File: config.mk
export PLATFORM = ihp-sg13g2
export DESIGN_NAME = mcu_spi_bridge_flat
export DESIGN_NICKNAME = d
export VERILOG_FILES = /design/src/rtl/mcu_spi_bridge_if.sv /design/src/rtl/mcu_spi_bridge.sv /design/src/flat_wrapper.sv
export SDC_FILE = /design/constraint.sdc
export NUM_CORES = 1
export LEC_CHECK = 0
export ABC_AREA = 1
export BUFFER_PORTS_ARGS = -buffer_cell sg13g2_buf_2
export CAP_MARGIN = 20
export CELL_PAD_IN_SITES_DETAIL_PLACEMENT = 1
export CELL_PAD_IN_SITES_GLOBAL_PLACEMENT = 2
export CORE_MARGIN = 25
export CORE_UTILIZATION = 35
export CTS_CLUSTER_SIZE = 6
export DETAILED_ROUTE_END_ITERATION = 16
export PLACE_DENSITY_LB_ADDON = 0.1
export SLEW_MARGIN = 20
export SYNTH_ARGS = -nofsm -noshare
export SYNTH_HDL_FRONTEND = slang
export SYNTH_SLANG_ARGS = --single-unit
File: constraint.sdc
create_clock -name SYS_CLK -period 2.3 [get_ports SYS_CLK]
set_input_delay 0.46 -clock SYS_CLK [delete_from_list [all_inputs] [get_ports SYS_CLK]]
set_output_delay 0.46 -clock SYS_CLK [all_outputs]
set_load 0.1 [all_outputs]
File: src/rtl/mcu_spi_bridge_if.sv
// mcu_spi_bridge_if: request/return bus between the SPI bridge and the PSRAM controller
interface mcu_spi_bridge_if #(
    parameter int ADDR_W = 23
);
    logic              cmd_valid;
    logic              cmd_ready;
    logic              cmd_write;
    logic [ADDR_W-1:0] cmd_addr;
    logic [7:0]        cmd_wdata;
    logic [7:0]        rd_data;
    logic              rd_valid;
    modport master (output cmd_valid, cmd_write, cmd_addr, cmd_wdata, input cmd_ready, rd_data, rd_valid);
    modport slave  (input cmd_valid, cmd_write, cmd_addr, cmd_wdata, output cmd_ready, rd_data, rd_valid);
endinterface

File: src/rtl/mcu_spi_bridge.sv
// mcu_spi_bridge: SPI mode-0 slave turning MCU read/write frames into PSRAM requests.
// Defining MCU_SPI_STATUS_EN adds command 0x05 (read and clear the sticky error flags).
module mcu_spi_bridge #(
    parameter int SYNC_STAGES = 2,
    parameter int ADDR_W      = 23
) (
    input  logic             SYS_CLK,
    input  logic             SYS_RSTn,
    input  logic             MCU_SPI_SCLK,
    input  logic             MCU_SPI_CS,
    input  logic             MCU_SPI_MOSI,
    output logic             MCU_SPI_MISO,
    output logic             overrun,
    output logic             underrun,
    mcu_spi_bridge_if.master psram
);
    typedef enum logic [2:0] {
        IDLE, CMD, ADDR, WDATA, RDUMMY, RDATA, DROP
`ifdef MCU_SPI_STATUS_EN
        , STAT
`endif
    } state_t;

    state_t                 state, state_nx;
    logic [SYNC_STAGES-1:0] sclk_sync, cs_sync, mosi_sync;
    logic                   sclk_q, cs_q, sclk_s, cs_s, mosi_s;
    logic                   active, rise, fall, cs_fall, byte_done;
    logic                   boundary, addr_done, wr_done, pending, hs, rd_req;
    logic [2:0]             bit_cnt;
    logic [1:0]             byte_cnt, flush;
    logic                   armed, is_read, pref_vld, miso_q;
    logic [6:0]             shift_in;
    logic [7:0]             byte_in, miso_sr, pref;
    logic [ADDR_W-2:0]      addr_sr;
    logic [ADDR_W-1:0]      addr, addr_new, addr_inc;

    // Edge and byte-boundary decode; SCLK is only honoured inside a frame
    assign sclk_s    = sclk_sync[SYNC_STAGES-1];
    assign cs_s      = cs_sync[SYNC_STAGES-1];
    assign mosi_s    = mosi_sync[SYNC_STAGES-1];
    assign active    = ~cs_s & (state != IDLE);
    assign rise      = active & sclk_s & ~sclk_q;
    assign fall      = active & ~sclk_s & sclk_q;
    assign cs_fall   = armed & cs_q & ~cs_s;
    assign byte_done = rise & (bit_cnt == 3'd7);
    assign byte_in   = {shift_in, mosi_s};
    assign addr_new  = {addr_sr, mosi_s};
    assign addr_inc  = addr + ADDR_W'(1);
    assign addr_done = byte_done & (state == ADDR) & (byte_cnt == 2'd2);
    assign boundary  = byte_done & (state == RDUMMY || state == RDATA);
    assign wr_done   = byte_done & (state == WDATA);
    assign hs        = psram.cmd_valid & psram.cmd_ready;
    assign pending   = psram.cmd_valid & ~psram.cmd_ready;
    assign rd_req    = ~pending & ((addr_done & is_read) | boundary);
    assign MCU_SPI_MISO = miso_q & ~MCU_SPI_CS;

    // Pin synchronisers plus one extra tap for edge detection
    always_ff @(posedge SYS_CLK or negedge SYS_RSTn)
        if (!SYS_RSTn) begin
            sclk_sync <= '0;
            cs_sync   <= '1;
            mosi_sync <= '0;
            sclk_q    <= 1'b0;
            cs_q      <= 1'b1;
        end else begin
            sclk_sync <= {sclk_sync[SYNC_STAGES-2:0], MCU_SPI_SCLK};
            cs_sync   <= {cs_sync[SYNC_STAGES-2:0], MCU_SPI_CS};
            mosi_sync <= {mosi_sync[SYNC_STAGES-2:0], MCU_SPI_MOSI};
            sclk_q    <= sclk_s;
            cs_q      <= cs_s;
        end

    // State register
    always_ff @(posedge SYS_CLK or negedge SYS_RSTn)
        if (!SYS_RSTn) state <= IDLE;
        else state <= state_nx;

    // Frame sequencing; CS high always forces IDLE
    always_comb begin
        state_nx = state;
        case (state)
            IDLE:    if (cs_fall) state_nx = CMD;
            CMD:
                if (byte_done)
`ifdef MCU_SPI_STATUS_EN
                    state_nx = (byte_in == 8'h02 || byte_in == 8'h03) ? ADDR : (byte_in == 8'h05 ? STAT : DROP);
`else
                    state_nx = (byte_in == 8'h02 || byte_in == 8'h03) ? ADDR : DROP;
`endif
            ADDR:    if (addr_done) state_nx = is_read ? RDUMMY : WDATA;
            RDUMMY:  if (byte_done) state_nx = RDATA;
`ifdef MCU_SPI_STATUS_EN
            STAT:    if (byte_done) state_nx = DROP;
`endif
            default: ;
        endcase
        if (cs_s) state_nx = IDLE;
    end

    // Shifters, counters, request port and sticky flags; a frame only starts after CS was seen high post-reset
    always_ff @(posedge SYS_CLK or negedge SYS_RSTn)
        if (!SYS_RSTn) begin
            flush           <= '0;
            armed           <= 1'b0;
            bit_cnt         <= '0;
            byte_cnt        <= '0;
            shift_in        <= '0;
            addr_sr         <= '0;
            addr            <= '0;
            is_read         <= 1'b0;
            miso_sr         <= '0;
            miso_q          <= 1'b0;
            pref            <= '0;
            pref_vld        <= 1'b0;
            overrun         <= 1'b0;
            underrun        <= 1'b0;
            psram.cmd_valid <= 1'b0;
            psram.cmd_write <= 1'b0;
            psram.cmd_addr  <= '0;
            psram.cmd_wdata <= '0;
        end else begin
            if (flush != 2'd3) flush <= flush + 2'd1;
            armed <= armed | (cs_s & (flush == 2'd3));
            if (hs) psram.cmd_valid <= 1'b0;
            if (cs_s) begin
                bit_cnt  <= '0;
                byte_cnt <= '0;
                miso_sr  <= '0;
                miso_q   <= 1'b0;
            end
            if (rise) begin
                bit_cnt  <= bit_cnt + 3'd1;
                shift_in <= byte_in[6:0];
                addr_sr  <= addr_new[ADDR_W-2:0];
            end
            if (fall) begin
                miso_q  <= miso_sr[7];
                miso_sr <= {miso_sr[6:0], 1'b0};
            end
            if (byte_done && state == CMD) is_read <= byte_in == 8'h03;
            if (byte_done && state == ADDR) byte_cnt <= byte_cnt + 2'd1;
            if (addr_done) addr <= addr_new;
            if (state != RDUMMY && state != RDATA) pref_vld <= 1'b0;
            else if (psram.rd_valid) begin
                pref     <= psram.rd_data;
                pref_vld <= 1'b1;
            end
            if (boundary) begin
                miso_sr  <= pref_vld ? pref : 8'hFF;
                pref_vld <= 1'b0;
                addr     <= addr_inc;
                if (!pref_vld) underrun <= 1'b1;
            end
            if (rd_req) begin
                psram.cmd_valid <= 1'b1;
                psram.cmd_write <= 1'b0;
                psram.cmd_addr  <= addr_done ? addr_new : addr_inc;
            end
            if (wr_done) begin
                if (pending) overrun <= 1'b1;
                else begin
                    psram.cmd_valid <= 1'b1;
                    psram.cmd_write <= 1'b1;
                    psram.cmd_addr  <= addr;
                    psram.cmd_wdata <= byte_in;
                    addr            <= addr_inc;
                end
            end
`ifdef MCU_SPI_STATUS_EN
            if (byte_done && state == CMD && byte_in == 8'h05) miso_sr <= {6'b0, underrun, overrun};
            if (byte_done && state == STAT) begin
                overrun  <= 1'b0;
                underrun <= 1'b0;
            end
`endif
        end
endmodule
File: src/flat_wrapper.sv
// flat-port wrapper written by rule: the top's interface ports become plain ports
module mcu_spi_bridge_flat 
#(
    parameter int SYNC_STAGES = 2,
    parameter int ADDR_W      = 23
)
  (SYS_CLK, SYS_RSTn, MCU_SPI_SCLK, MCU_SPI_CS, MCU_SPI_MOSI, MCU_SPI_MISO, overrun, underrun, psram_cmd_valid, psram_cmd_write, psram_cmd_addr, psram_cmd_wdata, psram_cmd_ready, psram_rd_data, psram_rd_valid);
  mcu_spi_bridge_if #(.ADDR_W(ADDR_W)) psram_i ();
  input  logic SYS_CLK;
  input  logic SYS_RSTn;
  input  logic MCU_SPI_SCLK;
  input  logic MCU_SPI_CS;
  input  logic MCU_SPI_MOSI;
  output logic MCU_SPI_MISO;
  output logic overrun;
  output logic underrun;
  output wire logic [$bits(psram_i.cmd_valid)-1:0] psram_cmd_valid;
  output wire logic [$bits(psram_i.cmd_write)-1:0] psram_cmd_write;
  output wire logic [$bits(psram_i.cmd_addr)-1:0] psram_cmd_addr;
  output wire logic [$bits(psram_i.cmd_wdata)-1:0] psram_cmd_wdata;
  input wire logic [$bits(psram_i.cmd_ready)-1:0] psram_cmd_ready;
  input wire logic [$bits(psram_i.rd_data)-1:0] psram_rd_data;
  input wire logic [$bits(psram_i.rd_valid)-1:0] psram_rd_valid;
  assign psram_cmd_valid = psram_i.cmd_valid;
  assign psram_cmd_write = psram_i.cmd_write;
  assign psram_cmd_addr = psram_i.cmd_addr;
  assign psram_cmd_wdata = psram_i.cmd_wdata;
  assign psram_i.cmd_ready = psram_cmd_ready;
  assign psram_i.rd_data = psram_rd_data;
  assign psram_i.rd_valid = psram_rd_valid;
  mcu_spi_bridge #(.SYNC_STAGES(SYNC_STAGES), .ADDR_W(ADDR_W)) u_core (.SYS_CLK(SYS_CLK), .SYS_RSTn(SYS_RSTn), .MCU_SPI_SCLK(MCU_SPI_SCLK), .MCU_SPI_CS(MCU_SPI_CS), .MCU_SPI_MOSI(MCU_SPI_MOSI), .MCU_SPI_MISO(MCU_SPI_MISO), .overrun(overrun), .underrun(underrun), .psram(psram_i));
endmodule
======== Word-level counts from Yosys, hierarchy flattened ========
Cells that the tools add are included.
W data, S select, Z words.
operators by class
  equality and inequality tests ........... 17
  bitwise gates (word level) .............. 28
  reductions and logical operators ........ 18
  multiplexer cells ....................... 36
  $add $sub $neg .......................... 4
operators by type and width
  cell                     count
  $mux W23                 8
  $mux W8                  4
  $mux W3                  9
  $add A23 B1 Y23 const B  1
  $and A1 B1 Y1            18
  $eq A8 B2 Y1 const B     2
  $mux W1                  12
  $ne A3 B1 Y1 const B     4
  $pmux W3 S4              1
  $eq A3 B3 Y1 const B     3
  $reduce_bool A3 Y1       3
  $not A1 Y1               8
  $reduce_and A2 Y1        4
  $eq A3 B2 Y1 const B     2
  $ne A3 B3 Y1 const B     2
  $reduce_bool A2 Y1       3
  $reduce_and A5 Y1        1
  $reduce_bool A5 Y1       1
  $add A2 B1 Y2 const B    2
  $eq A2 B2 Y1 const B     2
  $mux W2                  2
  $add A3 B1 Y3 const B    1
  $eq A3 B1 Y1 const B     1
  $logic_and A1 B1 Y1      3
  other kinds (4)          6
storage, ports and cells
  output and inout port bits .............. 36
  logic and storage cells ................. 127
  bits of input ports ..................... 15
  flip-flop bits (word level) ............. 125

======== Depth between registers and ports, before layout ========
Gate-level depths: netlist of the first run.
  depth in word-level cells ............... 13
  gate-level depth with buffers ........... 18
  mapped depth without buffers ............ 15

======== Worst setup path after synthesis of the first run ========
OpenSTA, ideal clock, no wires.
  path type ............................... flip-flop to flip-flop
  start point ............................. register u_core.addr[0]
  end point ............................... register u_core.psram.cmd_addr[22] (netlist name)
  period minus slack after synthesis ...... 1.791 ns
  setup slack ............................. 0.509 ns
  stages on the path, launching flop included .. 14
  arrival time ............................ 1.675 ns
  required time ........................... 2.184 ns
  path buffers ............................ 1
  library setup time ...................... 0.116 ns
  path through ............................ dfrbpq_1 buf_8 nand3_1 nor3_2 nand4_1 nor3_2 nand4_1 nor3_2 nand3_1 nand2b_2 nand3_1 nand2_1 nand2_2 nand2_2
between the ends
  longest elaborated chain between the ends .. 5
ends and longest elaborated chain
  item                    line                   source
  from (decl)             mcu_spi_bridge.sv:35   logic [ADDR_W-1:0] addr, addr_new, addr_inc;
  from (signal assigned)  mcu_spi_bridge.sv:142  if (addr_done) addr <= addr_new;
  from (signal assigned)  mcu_spi_bridge.sv:151  addr <= addr_inc;
  from (signal assigned)  mcu_spi_bridge.sv:166  addr <= addr_inc;
  $add A23 B1 Y23 *       mcu_spi_bridge.sv:48   assign addr_inc = addr + ADDR_W'(1);
  $mux W23 *              mcu_spi_bridge.sv:157  psram.cmd_addr <= addr_done ? addr_new : addr_inc;
  $mux W23 *              mcu_spi_bridge.sv:154  if (rd_req) begin
  $mux W23                mcu_spi_bridge.sv:160  if (pending) overrun <= 1'b1;
  $mux W23 *              mcu_spi_bridge.sv:159  if (wr_done) begin
Every way passes the cells marked *; elsewhere a longest branch is shown, timed or not.
A chain may end at the register's enable or synchronous reset.

======== Worst setup path in the final report of the first run ========
  start point ............................. register u_core.addr[0]
  end point ............................... register u_core.psram.cmd_addr[20] (netlist name)
between the ends
  longest elaborated chain between the ends .. 5
ends and longest elaborated chain
  item               line
  $add A23 B1 Y23 *  mcu_spi_bridge.sv:48
  $mux W23 *         mcu_spi_bridge.sv:157
  $mux W23 *         mcu_spi_bridge.sv:154
  $mux W23           mcu_spi_bridge.sv:160
  $mux W23 *         mcu_spi_bridge.sv:159
Marks and branches as above.

==> reports/qor.yml, run 1 <==
syn_area_per_cell_um2: 16.5
tap_cells: 0
grt_use_metal2_pct: 14.4
drt_wl_total_um: 21500
synth-seq-area-share_pct: 56.3
critPathMaxFanout: 6
use_metal3_pct: 10.2
status: "finished, violations left"
busiest_layer: "Metal2"
dp_hpwl_um: 16200
fin_crit_sh_pct: 91.8
io_buffers: 50
syn_nets: 637
viasPerCell: 6.05
cts_buffers: 49
coreArea_um2: 28300
ir_drop_v: 0.0108
fill_cells: 1922
timing.fmax_mhz: 474
cpMaxStageDelayCell: "dfrbpq_1"
ys_warn_count: 1
layout_common_cells: "nand2_1, dfrbpq_1, inv_1"
start_util_pct: 36.2
max_cap_viol_count: 0
dr.first_iter.drc_count: 181
grt_pass1_wl_um: 33800
synth_area_leaders: "dfrbpq_1, nand2_1, nand3_1"
diodes: 0
grt_max_degree: 17
cts_tree: "built"
io_pins: 51
multi_input_area_um2: 3870
synth.distinct_cells: 29
area.sequential_um2: 5780
leakagePower_nw: 1010
arrival_ns: 2.36
drv_fanout: 1
reg2regPathDepth: 14
wl_per_cell_um: 27.9
start_kind: "flop"
dr.pass1.iters: 4
wl_metal4_um: 155
synth-seq-cells: 118
fin_crit_ns: 2.11
wl_metal3_um: 10100
post-route-util_pct: 44.0
path_clk_slew_ns: 0.02
reg2reg_setup_slack_ns: 0.19
hp-class: "input port to flop"
grt_pass1_vias: 5124
final_antenna_net_count: 0
cp_cell_sequence: "nand3_1 -> nor3_2 -> nand4_1 -> buf_2 -> nor3_2 -> nand4_1 -> nor3_2 -> buf_2 -> nand2b_1 -> nand2b_1 -> nand3_1 -> nand2_1 -> nand2b_1 -> nand2_1"
clock_sinks: 118
setup.worst_path.class: "flop to flop"
die-area_um2: 49000
insertion_delay_ns: 0.37
synth_top_area_share_pct: 56.3
grt_setup_unrepaired: "false"
drv_slew: 0
gp_congestion: 0.492
tightest_slew_ns: 0.357
area_growth_pct: 21.5
nets: 779
grt.overflow.total: 0
power_density_nw_per_um2: 505
max_stage_delay_ns: 0.25
path_delay_family: "simple AND/OR/NAND/NOR gates"
cts_max_level: 5
num_vias: 4667
remaining_drc_errors: 0
violations: "max-fanout violations"
yosysTopAreaCell: "dfrbpq_1"
hold_depth: 1
die_y_um: 221
setup_viol: 0
syn_inst: 622
clockBufferDepth: 3
worst_setup_path_end_kind: "flop"
cts-root-buf: "buf_8"
track_usage_pct: 6.05
relSlewSlack_pct: 85.8
num_rows: 44
cp.depth: 14
crit_buf_inv: 2
final_hold_viol_count: 0
skew_ns: 0.00500
antenna_found_initial: 0
grt_util_metal4_pct: 0.0724
crit_required_ns: 2.55
fin_setup_tns_ns: 0
wl_metal2_um: 11300
dieWidth_um: 221
drive_gt1_share_pct: 15.3
netlist_area_um2: 10300
layout_commonest_cell: "nand2_1"
[routing by layer]
metal / part of all wire, % / vias up
Metal3: 47 / 34
Metal4: 0.72 / 0
Metal2: 52 / 2188
Metal5: 0 / -
Metal1: - / 2445
[cells by family (layout without fill, tap and decap cells)]
| group | Yosys count | in the layout | share of synthesized area (%) |
|---|---|---|---|
| AND/OR/NAND/NOR | 297 | 297 | 23.7 |
| flip-flops | 118 | 118 | 56.3 |
| AO/OA/AOI/OAI | 90 | 90 | 8.37 |
| buffers and inverters | 83 | 233 | 6.13 |
| multiplexers | 21 | 21 | 3.71 |
| XOR/XNOR | 13 | 13 | 1.84 |
[synth_stat cells]
cell	number
nand2_2	3
dfrbpq_1	118
nand2b_2	1
buf_4	2
inv_2	2
nor3_2	3
nand2_1	160
a221oi_1	1
inv_1	53
xnor2_1	8
nor4_1	2
nor2b_1	8
nand3b_1	6
nand3_1	57
a21o_1	4
nor2_1	26
buf_2	6
buf_8	6
a22oi_1	13
xor2_1	5
o21ai_1	51
or2_1	1
a21oi_1	21
nand4_1	6
nor3_1	9
and3_1	1
nand2b_1	14
buf_1	14
mux2_1	21
[sequential cells by signal, summed over array words and instances, names as in the netlist, 2 cells and up]
signal	cells
u_core.byte_cnt	2
u_core.pref	8
u_core.state	3
u_core.cs_sync	2
u_core.psram.cmd_addr	23
u_core.miso_sr	8
u_core.addr_sr	22
u_core.psram.cmd_wdata	8
u_core.mosi_sync	2
u_core.bit_cnt	3
u_core.addr	23
u_core.sclk_sync	2
u_core.flush	2
[path summary, 6_finish.rpt]
check,from,endpoint
min,MCU_SPI_MOSI,u_core.mosi_sync[0]$_DFF_PN0_
min in group asynchronous,SYS_RSTn,u_core.pref[4]$_DFFE_PN0P_
min reg2reg,u_core.mosi_sync[0]$_DFF_PN0_,u_core.mosi_sync[1]$_DFF_PN0_
max reg2reg,u_core.addr[0]$_DFF_PN0_,u_core.psram.cmd_addr[20]$_DFF_PN0_
max in group asynchronous,SYS_RSTn,u_core.psram.cmd_addr[0]$_DFF_PN0_
max,u_core.addr[0]$_DFF_PN0_,u_core.psram.cmd_addr[20]$_DFF_PN0_
[area by class of cell]
class	instances	area share (%)
clock inverter	10	0.436
inverter	55	2.43
clock buffer	49	12.1
timing repair buffer	119	7.77
sequential	118	46.3
multi-input combinational	421	31.0
[timing repair]
action | in CTS | in global routing
setup endpoints to repair | 0 | 21
gates resized for setup | 0 | 2
setup buffers | 0 | 9
hold buffers | 0 | 0
[where the power goes]
group | switching, mW | total, mW | internal (mW)
registers | 0.107 | 3.10 | 2.99
clock network | 0.804 | 2.88 | 2.07
logic | 0.185 | 0.335 | 0.150
[stage by stage]
stage	setup WS, ns	area [um2]	total power, mW	std cells	hold slack (ns)
2_1_floorplan	0.509	10300	3.32	622	0.184
3_3_place_gp	0.0645	10800	3.44	704	0.184
3_5_place_dp	0.0191	10800	3.46	704	0.185
4_1_cts	0.00140	12400	6.36	763	0.160
5_1_grt	0.0252	12500	6.53	772	0.147
6_report	0.188	12500	6.31	772	0.182
[worst register-to-register path, stage delays in order (launching register included)]
cell and delay (ns):
dfrbpq_1 0.25, nand3_1 0.19, nor3_2 0.20, nand4_1 0.15, buf_2 0.12, nor3_2 0.12
nand4_1 0.24, nor3_2 0.15, buf_2 0.13, nand2b_1 0.10, nand2b_1 0.12, nand3_1 0.05
nand2_1 0.07, nand2b_1 0.05, nand2_1 0.05
No activity file was read; power rests on OpenSTA's default activity.
==> run 2, diff against run 1 <==
--- a/config.mk
+++ b/config.mk
@@ -5,7 +5,6 @@
 export SDC_FILE = /design/constraint.sdc
 export NUM_CORES = 1
 export LEC_CHECK = 0
-export ABC_AREA = 1
 export BUFFER_PORTS_ARGS = -buffer_cell sg13g2_buf_2
 export CAP_MARGIN = 20
 export CELL_PAD_IN_SITES_DETAIL_PLACEMENT = 1
==> reports/qor.yml, run 2 <==
drv_fanout: 1  # unchanged
tightest_slew_ns: 0.550  # was 0.357 ns
grt_setup_unrepaired: "false"  # unchanged
grt_pass1_wl_um: 38100  # was 33800 um
critical_path.most_common_cell: "buf_1"
reg2regPathDepth: 8  # was 14
nets: 754  # was 779
path_clk_slew_ns: 0.03  # was 0.02 ns
final_hold_viol_count: 0  # unchanged
final_antenna_net_count: 0  # unchanged
critPathMaxFanout: 8  # was 6
worst_setup_path_end_kind: "flop"  # unchanged
leakagePower_nw: 1130  # was 1010 nW
hold_depth: 1  # unchanged
num_vias: 4851  # was 4667
ir_drop_v: 0.00679  # was 0.0108 V
io_buffers: 50  # unchanged
syn_nets: 640  # was 637
synth_ff_type: "dfrbpq_1"  # unchanged
reg2reg_setup_slack_ns: 0.54  # was 0.19 ns
relSlewSlack_pct: 78.1  # was 85.8%
diodes: 0  # unchanged
r2r-start: "u_core.state[2]$_DFFE_PN0P_"  # was u_core.addr[0]$_DFF_PN0_
fin_crit_sh_pct: 76.6  # was 91.8%
skew_ns: 0.0211  # was 0.00500 ns
cts_tree: "built"  # unchanged
dp_hpwl_um: 18300  # was 16200 um
syn_area_per_cell_um2: 17.5  # was 16.5 um2
antenna_found_initial: 0  # unchanged
synth.distinct_cells: 31  # was 29
dr.pass1.iters: 4  # unchanged
cts_buffers: 49  # unchanged
drt_wl_total_um: 24400  # was 21500 um
setup_viol: 0  # unchanged
start_util_pct: 35.7  # was 36.2%
post-route-util_pct: 42.1  # was 44.0%
hp-start: "MCU_SPI_MOSI"  # unchanged
max_cap_viol_count: 0  # unchanged
status: "finished, violations left"  # unchanged
grt.overflow.total: 0  # unchanged
tap_cells: 0  # unchanged
ys_top_cells_by_count: "dfrbpq_1, o21ai_1, nor2_1"  # was nand2_1, dfrbpq_1, nand3_1
cts_setup_buffers: 0  # unchanged
cts-root-buf: "buf_8"  # unchanged
violations: "max-fanout violations"  # unchanged
synth-seq-area-share_pct: 52.8  # was 56.3%
grt_pass1_vias: 5385  # was 5124
die_y_um: 227  # was 221 um
cpMaxStageDelayCell: "o21ai_1"  # was dfrbpq_1
start_kind: "flop"  # unchanged
setup.worst_path.class: "flop to flop"  # unchanged
crit_required_ns: 2.54  # was 2.55 ns
yosysMostFrequentCell: "dfrbpq_1"  # was nand2_1
layout_top_registers: "u_core.addr: 23 flops, u_core.psram.cmd_addr: 23 flops, u_core.addr_sr: 22 flops"  # unchanged
drive_gt1_share_pct: 15.4  # was 15.3%
holdPathEnd: "u_core.mosi_sync[0]$_DFF_PN0_"  # unchanged
cts_max_level: 5  # unchanged
max_stage_delay_ns: 0.47  # was 0.25 ns
coreArea_um2: 30600  # was 28300 um2
synth-seq-cells: 118  # unchanged
drv_slew: 0  # unchanged
whs_ns: 0.182  # about the same
gp_congestion: 0.488  # was 0.492
crit_buf_inv: 4  # was 2
cts_hold_buf: 0  # unchanged
io_pins: 51  # unchanged
arrival_ns: 2.00  # was 2.36 ns
syn_inst: 625  # was 622
cp_cell_sequence: "buf_1 -> inv_1 -> nor2_1 -> o21ai_1 -> buf_1 -> buf_1 -> a22oi_1 -> o21ai_1"  # was nand3_1 -> nor3_2 -> nand4_1 -> buf_2 -> nor3_2 -> nand4_1 -> nor3_2 -> buf_2 -> nand2b_1 -> nand2b_1 -> nand3_1 -> nand2_1 -> nand2b_1 -> nand2_1
remaining_drc_errors: 0  # unchanged
wl_per_cell_um: 32.6  # was 27.9 um
area_growth_pct: 17.8  # was 21.5%
clockBufferDepth: 3  # unchanged
layout_common_cells: "dfrbpq_1, o21ai_1, buf_1"  # was nand2_1, dfrbpq_1, inv_1
dieWidth_um: 227  # was 221 um
power_density_nw_per_um2: 481  # was 505 nW/um2
path_delay_family: "buffers and inverters"  # was simple AND/OR/NAND/NOR gates
timing.fmax_mhz: 567  # was 474 MHz
cts_resized: 0  # unchanged
r2r_end: "u_core.psram.cmd_addr[0]$_DFF_PN0_"  # was u_core.psram.cmd_addr[20]$_DFF_PN0_
ys_warn_count: 1  # unchanged
fin_setup_tns_ns: 0  # unchanged
layout_commonest_cell: "dfrbpq_1"  # was nand2_1
clock_sinks: 118  # unchanged
die-area_um2: 51500  # was 49000 um2
netlist_area_um2: 10900  # was 10300 um2
track_usage_pct: 6.47  # was 6.05%
fin_crit_ns: 1.76  # was 2.11 ns
hp-class: "input port to flop"  # unchanged
synth_top_area_share_pct: 52.8  # was 56.3%
dr.first_iter.drc_count: 205  # was 181
insertion_delay_ns: 0.38  # was 0.37 ns
grt_max_degree: 17  # unchanged
synth_area_leaders: "dfrbpq_1, mux2_1, o21ai_1"  # was dfrbpq_1, nand2_1, nand3_1
yosysTopAreaCell: "dfrbpq_1"  # unchanged
viasPerCell: 6.49  # was 6.05
num_rows: 46  # was 44
-- run 2: worst max-delay path by stage --
stage / slack (ns) / start / depth (start not counted) / endpoint
3_5_place_dp: 0.52 / psram_cmd_ready / 8 / u_core.addr[13]$_DFF_PN0_
4_1_cts: 0.51 / u_core.state[2]$_DFFE_PN0P_ / 8 / u_core.psram.cmd_addr[12]$_DFF_PN0_
6_report: 0.54 / u_core.state[2]$_DFFE_PN0P_ / 8 / u_core.psram.cmd_addr[0]$_DFF_PN0_
2_1_floorplan: 0.78 / MCU_SPI_CS / 1 / MCU_SPI_MISO
3_3_place_gp: 0.53 / u_core.state[2]$_DFFE_PN0P_ / 8 / u_core.psram.cmd_addr[2]$_DFF_PN0_
5_1_grt: 0.34 / u_core.state[1]$_DFFE_PN0P_ / 7 / u_core.psram.cmd_addr[0]$_DFF_PN0_
-- run 2: cell type report --
class                      instances  area [um2]
fill                            2067       17700
inverter                          29         158
clock buffer                      49        1500
sequential                       118        5780
timing repair buffer             118         960
multi-input combinational        423        4440
clock inverter                    10        54.4
-- run 2: cell families after synthesis --
kind of cell / share of synthesized area (%)
buffers and inverters: 6.66
flip-flops: 52.8
AND/OR/NAND/NOR: 16.6
multiplexers: 6.63
AO/OA/AOI/OAI: 14.5
XOR/XNOR: 2.79
-- run 2: routing by layer --
| metal | vias up | track usage [%] | routed length [um] |
|---|---|---|---|
| Metal5 | - | 0 | 0 |
| Metal4 | 0 | 0 | 230 |
| Metal3 | 51 | 10.4 | 10800 |
| Metal2 | 2287 | 16.0 | 13400 |
| Metal1 | 2513 | - | - |
-- run 2: where the power goes --
| group | internal (mW) | switching [mW] |
|---|---|---|
| clock | 2.07 | 0.809 |
| sequential | 2.93 | 0.0772 |
| combinational | 0.147 | 0.162 |
| total | 5.15 | 1.05 |
-- run 2: through the flow --
step | power, mW | cell area [um2] | std cells | setup WS, ns
floorplan | 3.23 | 10900 | 625 | 0.780
finish | 6.20 | 12900 | 747 | 0.537
global placement | 3.33 | 11300 | 688 | 0.534
global route | 6.41 | 12900 | 747 | 0.344
CTS | 6.25 | 12900 | 747 | 0.505
detailed placement | 3.34 | 11300 | 688 | 0.521
==> run 3, diff against run 2 <==
==> constraint.sdc (replaced) <==
create_clock -name SYS_CLK -period 1.7 [get_ports SYS_CLK]
set_input_delay 0.34 -clock SYS_CLK [delete_from_list [all_inputs] [get_ports SYS_CLK]]
set_output_delay 0.34 -clock SYS_CLK [all_outputs]
set_load 0.1 [all_outputs]
==> reports/qor.yml, run 3 (synthesized netlist as in run 2, its figures left out) <==
status: "finished, violations left"  # unchanged
violations: "max-fanout violations"  # unchanged
viasPerCell: 6.49  # about the same
fin_crit_ns: 1.56  # was 1.76 ns
cts_max_level: 5  # unchanged
dr.first_iter.drc_count: 214  # was 205
drv_fanout: 1  # unchanged
cts-root-buf: "buf_8"  # unchanged
tap_cells: 0  # unchanged
area_growth_pct: 19.4  # was 17.8%
path_clk_slew_ns: 0.02  # was 0.03 ns
switchingPower_mw: 1.45  # was 1.05 mW
grt.overflow.total: 0  # unchanged
final_antenna_net_count: 0  # unchanged
seq_power_share_pct: 48.4  # was 48.5%
crit_required_ns: 1.94  # was 2.54 ns
start_kind: "flop"  # unchanged
ir_drop_v: 0.00743  # was 0.00679 V
whs_ns: 0.0585  # was 0.182 ns
skew_ns: 0.00847  # was 0.0211 ns
setup_viol: 0  # unchanged
drv_slew: 0  # unchanged
cpMaxStageDelayCell: "nor2_2"  # was o21ai_1
track_usage_pct: 6.56  # was 6.47%
power_mw: 8.42  # was 6.20 mW
dp_hpwl_um: 18600  # was 18300 um
io_pins: 51  # unchanged
cts_resized: 0  # unchanged
p_int_mw: 6.97  # was 5.15 mW
post-route-util_pct: 42.7  # was 42.1%
remaining_drc_errors: 0  # unchanged
arrival_ns: 1.80  # was 2.00 ns
layout_top_registers: "u_core.addr: 23 flops, u_core.psram.cmd_addr: 23 flops, u_core.addr_sr: 22 flops"  # unchanged
place_ws_ns: 0.0970  # was 0.521 ns
clock_sinks: 118  # unchanged
num_rows: 46  # unchanged
timing.fmax_mhz: 640  # was 567 MHz
grt_pass1_vias: 5481  # was 5385
drive_gt1_share_pct: 16.2  # was 15.4%
setup.worst_path.class: "flop to flop"  # unchanged
switching_share_pct: 17.2  # was 16.9%
layout_common_cells: "dfrbpq_1, buf_1, o21ai_1"  # was dfrbpq_1, o21ai_1, buf_1
cts_setup_buffers: 0  # unchanged
dieWidth_um: 227  # unchanged
max_cap_viol_count: 0  # unchanged
worst_setup_path_end_kind: "flop"  # unchanged
insertion_delay_ns: 0.37  # was 0.38 ns
cts_buffers: 49  # unchanged
wl_metal3_um: 11300  # was 10800 um
grt_max_degree: 17  # unchanged
wl_metal4_um: 357  # was 230 um
critPathMaxFanout: 8  # unchanged
fin_crit_sh_pct: 92.0  # was 76.6%
wl_metal2_um: 13100  # was 13400 um
power_density_nw_per_um2: 644  # was 481 nW/um2
grt_pass1_wl_um: 38300  # was 38100 um
diodes: 0  # unchanged
cp_cell_sequence: "nand4_1 -> nand3b_1 -> buf_1 -> nor2_2 -> buf_2 -> a22oi_1 -> o21ai_1"  # was buf_1 -> inv_1 -> nor2_1 -> o21ai_1 -> buf_1 -> buf_1 -> a22oi_1 -> o21ai_1
max_stage_delay_ns: 0.28  # was 0.47 ns
final_hold_viol_count: 0  # unchanged
comb_power_share_pct: 5.1  # was 5.0%
relSlewSlack_pct: 86.8  # was 78.1%
die_y_um: 227  # unchanged
gp_congestion: 0.487  # was 0.488
leakagePower_nw: 1120  # was 1130 nW
fin_setup_tns_ns: 0  # unchanged
clkPwrFrac_pct: 46.6  # was 46.5%
clockBufferDepth: 3  # unchanged
tightest_slew_ns: 0.332  # was 0.550 ns
io_buffers: 50  # unchanged
wl_per_cell_um: 32.2  # was 32.6 um
dr.pass1.iters: 4  # unchanged
num_vias: 4974  # was 4851
drt_wl_total_um: 24700  # was 24400 um
fin_ws_ns: 0.137  # was 0.537 ns
hp-class: "input port to flop"  # unchanged
nets: 774  # was 754
grt_setup_unrepaired: "false"  # unchanged
path_delay_family: "simple AND/OR/NAND/NOR gates"  # was buffers and inverters
cts_hold_buf: 0  # unchanged
antenna_found_initial: 0  # unchanged
die-area_um2: 51500  # unchanged
crit_buf_inv: 2  # was 4
layout_commonest_cell: "dfrbpq_1"  # unchanged
coreArea_um2: 30600  # unchanged
cts_tree: "built"  # unchanged
start_util_pct: 35.7  # unchanged
-- run 3: cell count changes in the layout (fill, tap and decap cells not counted) --
cell,delta
and2_1,-1
and2_2,+1
buf_1,+12
buf_2,+5
buf_4,+3
-- run 3: per-layer routing --
layer / vias up / GRT usage (%) / share of wire [%]
Metal5: - / 0 / 0
Metal4: 0 / 0.119 / 1.4
Metal3: 54 / 10.7 / 46
Metal2: 2365 / 15.9 / 53
Metal1: 2555 / - / -
-- run 3: area by class of cell --
type,count,area [um2]
Clock inverter,10,54.4
Multi-Input combinational cell,423,4440
Clock buffer,49,1500
Fill cell,2053,17600
Inverter,29,158
Sequential cell,118,5780
Timing Repair Buffer,138,1140
-- run 3: power groups by stage --
| stage | sequential [mW] | combinational, mW | clock (mW) |
|---|---|---|---|
| 6_report | 4.07 | 0.429 | 3.92 |
| 4_1_cts | 4.07 | 0.433 | 3.96 |
| 5_1_grt | 4.09 | 0.482 | 4.12 |
| 2_1_floorplan | 4.05 | 0.314 | 0 |
| 3_3_place_gp | 4.09 | 0.424 | 0 |
| 3_5_place_dp | 4.10 | 0.430 | 0 |
-- run 3: metrics by stage --
stage               area, um2  std cells
global route            13100        767
floorplan               10900        625
detailed placement      11500        708
CTS                     13100        767
finish                  13100        767
global placement        11500        708
-- run 3: final timing paths --
| kind | depth (start not counted) | start | slack, ns | end |
|---|---|---|---|---|
| min in group asynchronous | 2 | SYS_RSTn | 0.37 | u_core.pref[6]$_DFFE_PN0P_ |
| worst max-delay path | 7 | u_core.bit_cnt[0]$_DFFE_PN0P_ | 0.14 | u_core.psram.cmd_addr[14]$_DFF_PN0_ |
| max in group asynchronous | 3 | SYS_RSTn | 0.96 | u_core.addr_sr[18]$_DFFE_PN0P_ |
| worst min register to register | 0 | u_core.cs_sync[0]$_DFF_PN1_ | 0.19 | u_core.cs_sync[1]$_DFF_PN1_ |
| worst max register to register | 7 | u_core.bit_cnt[0]$_DFFE_PN0P_ | 0.14 | u_core.psram.cmd_addr[14]$_DFF_PN0_ |
| worst min-delay path | 1 | MCU_SPI_MOSI | 0.06 | u_core.mosi_sync[0]$_DFF_PN0_ |
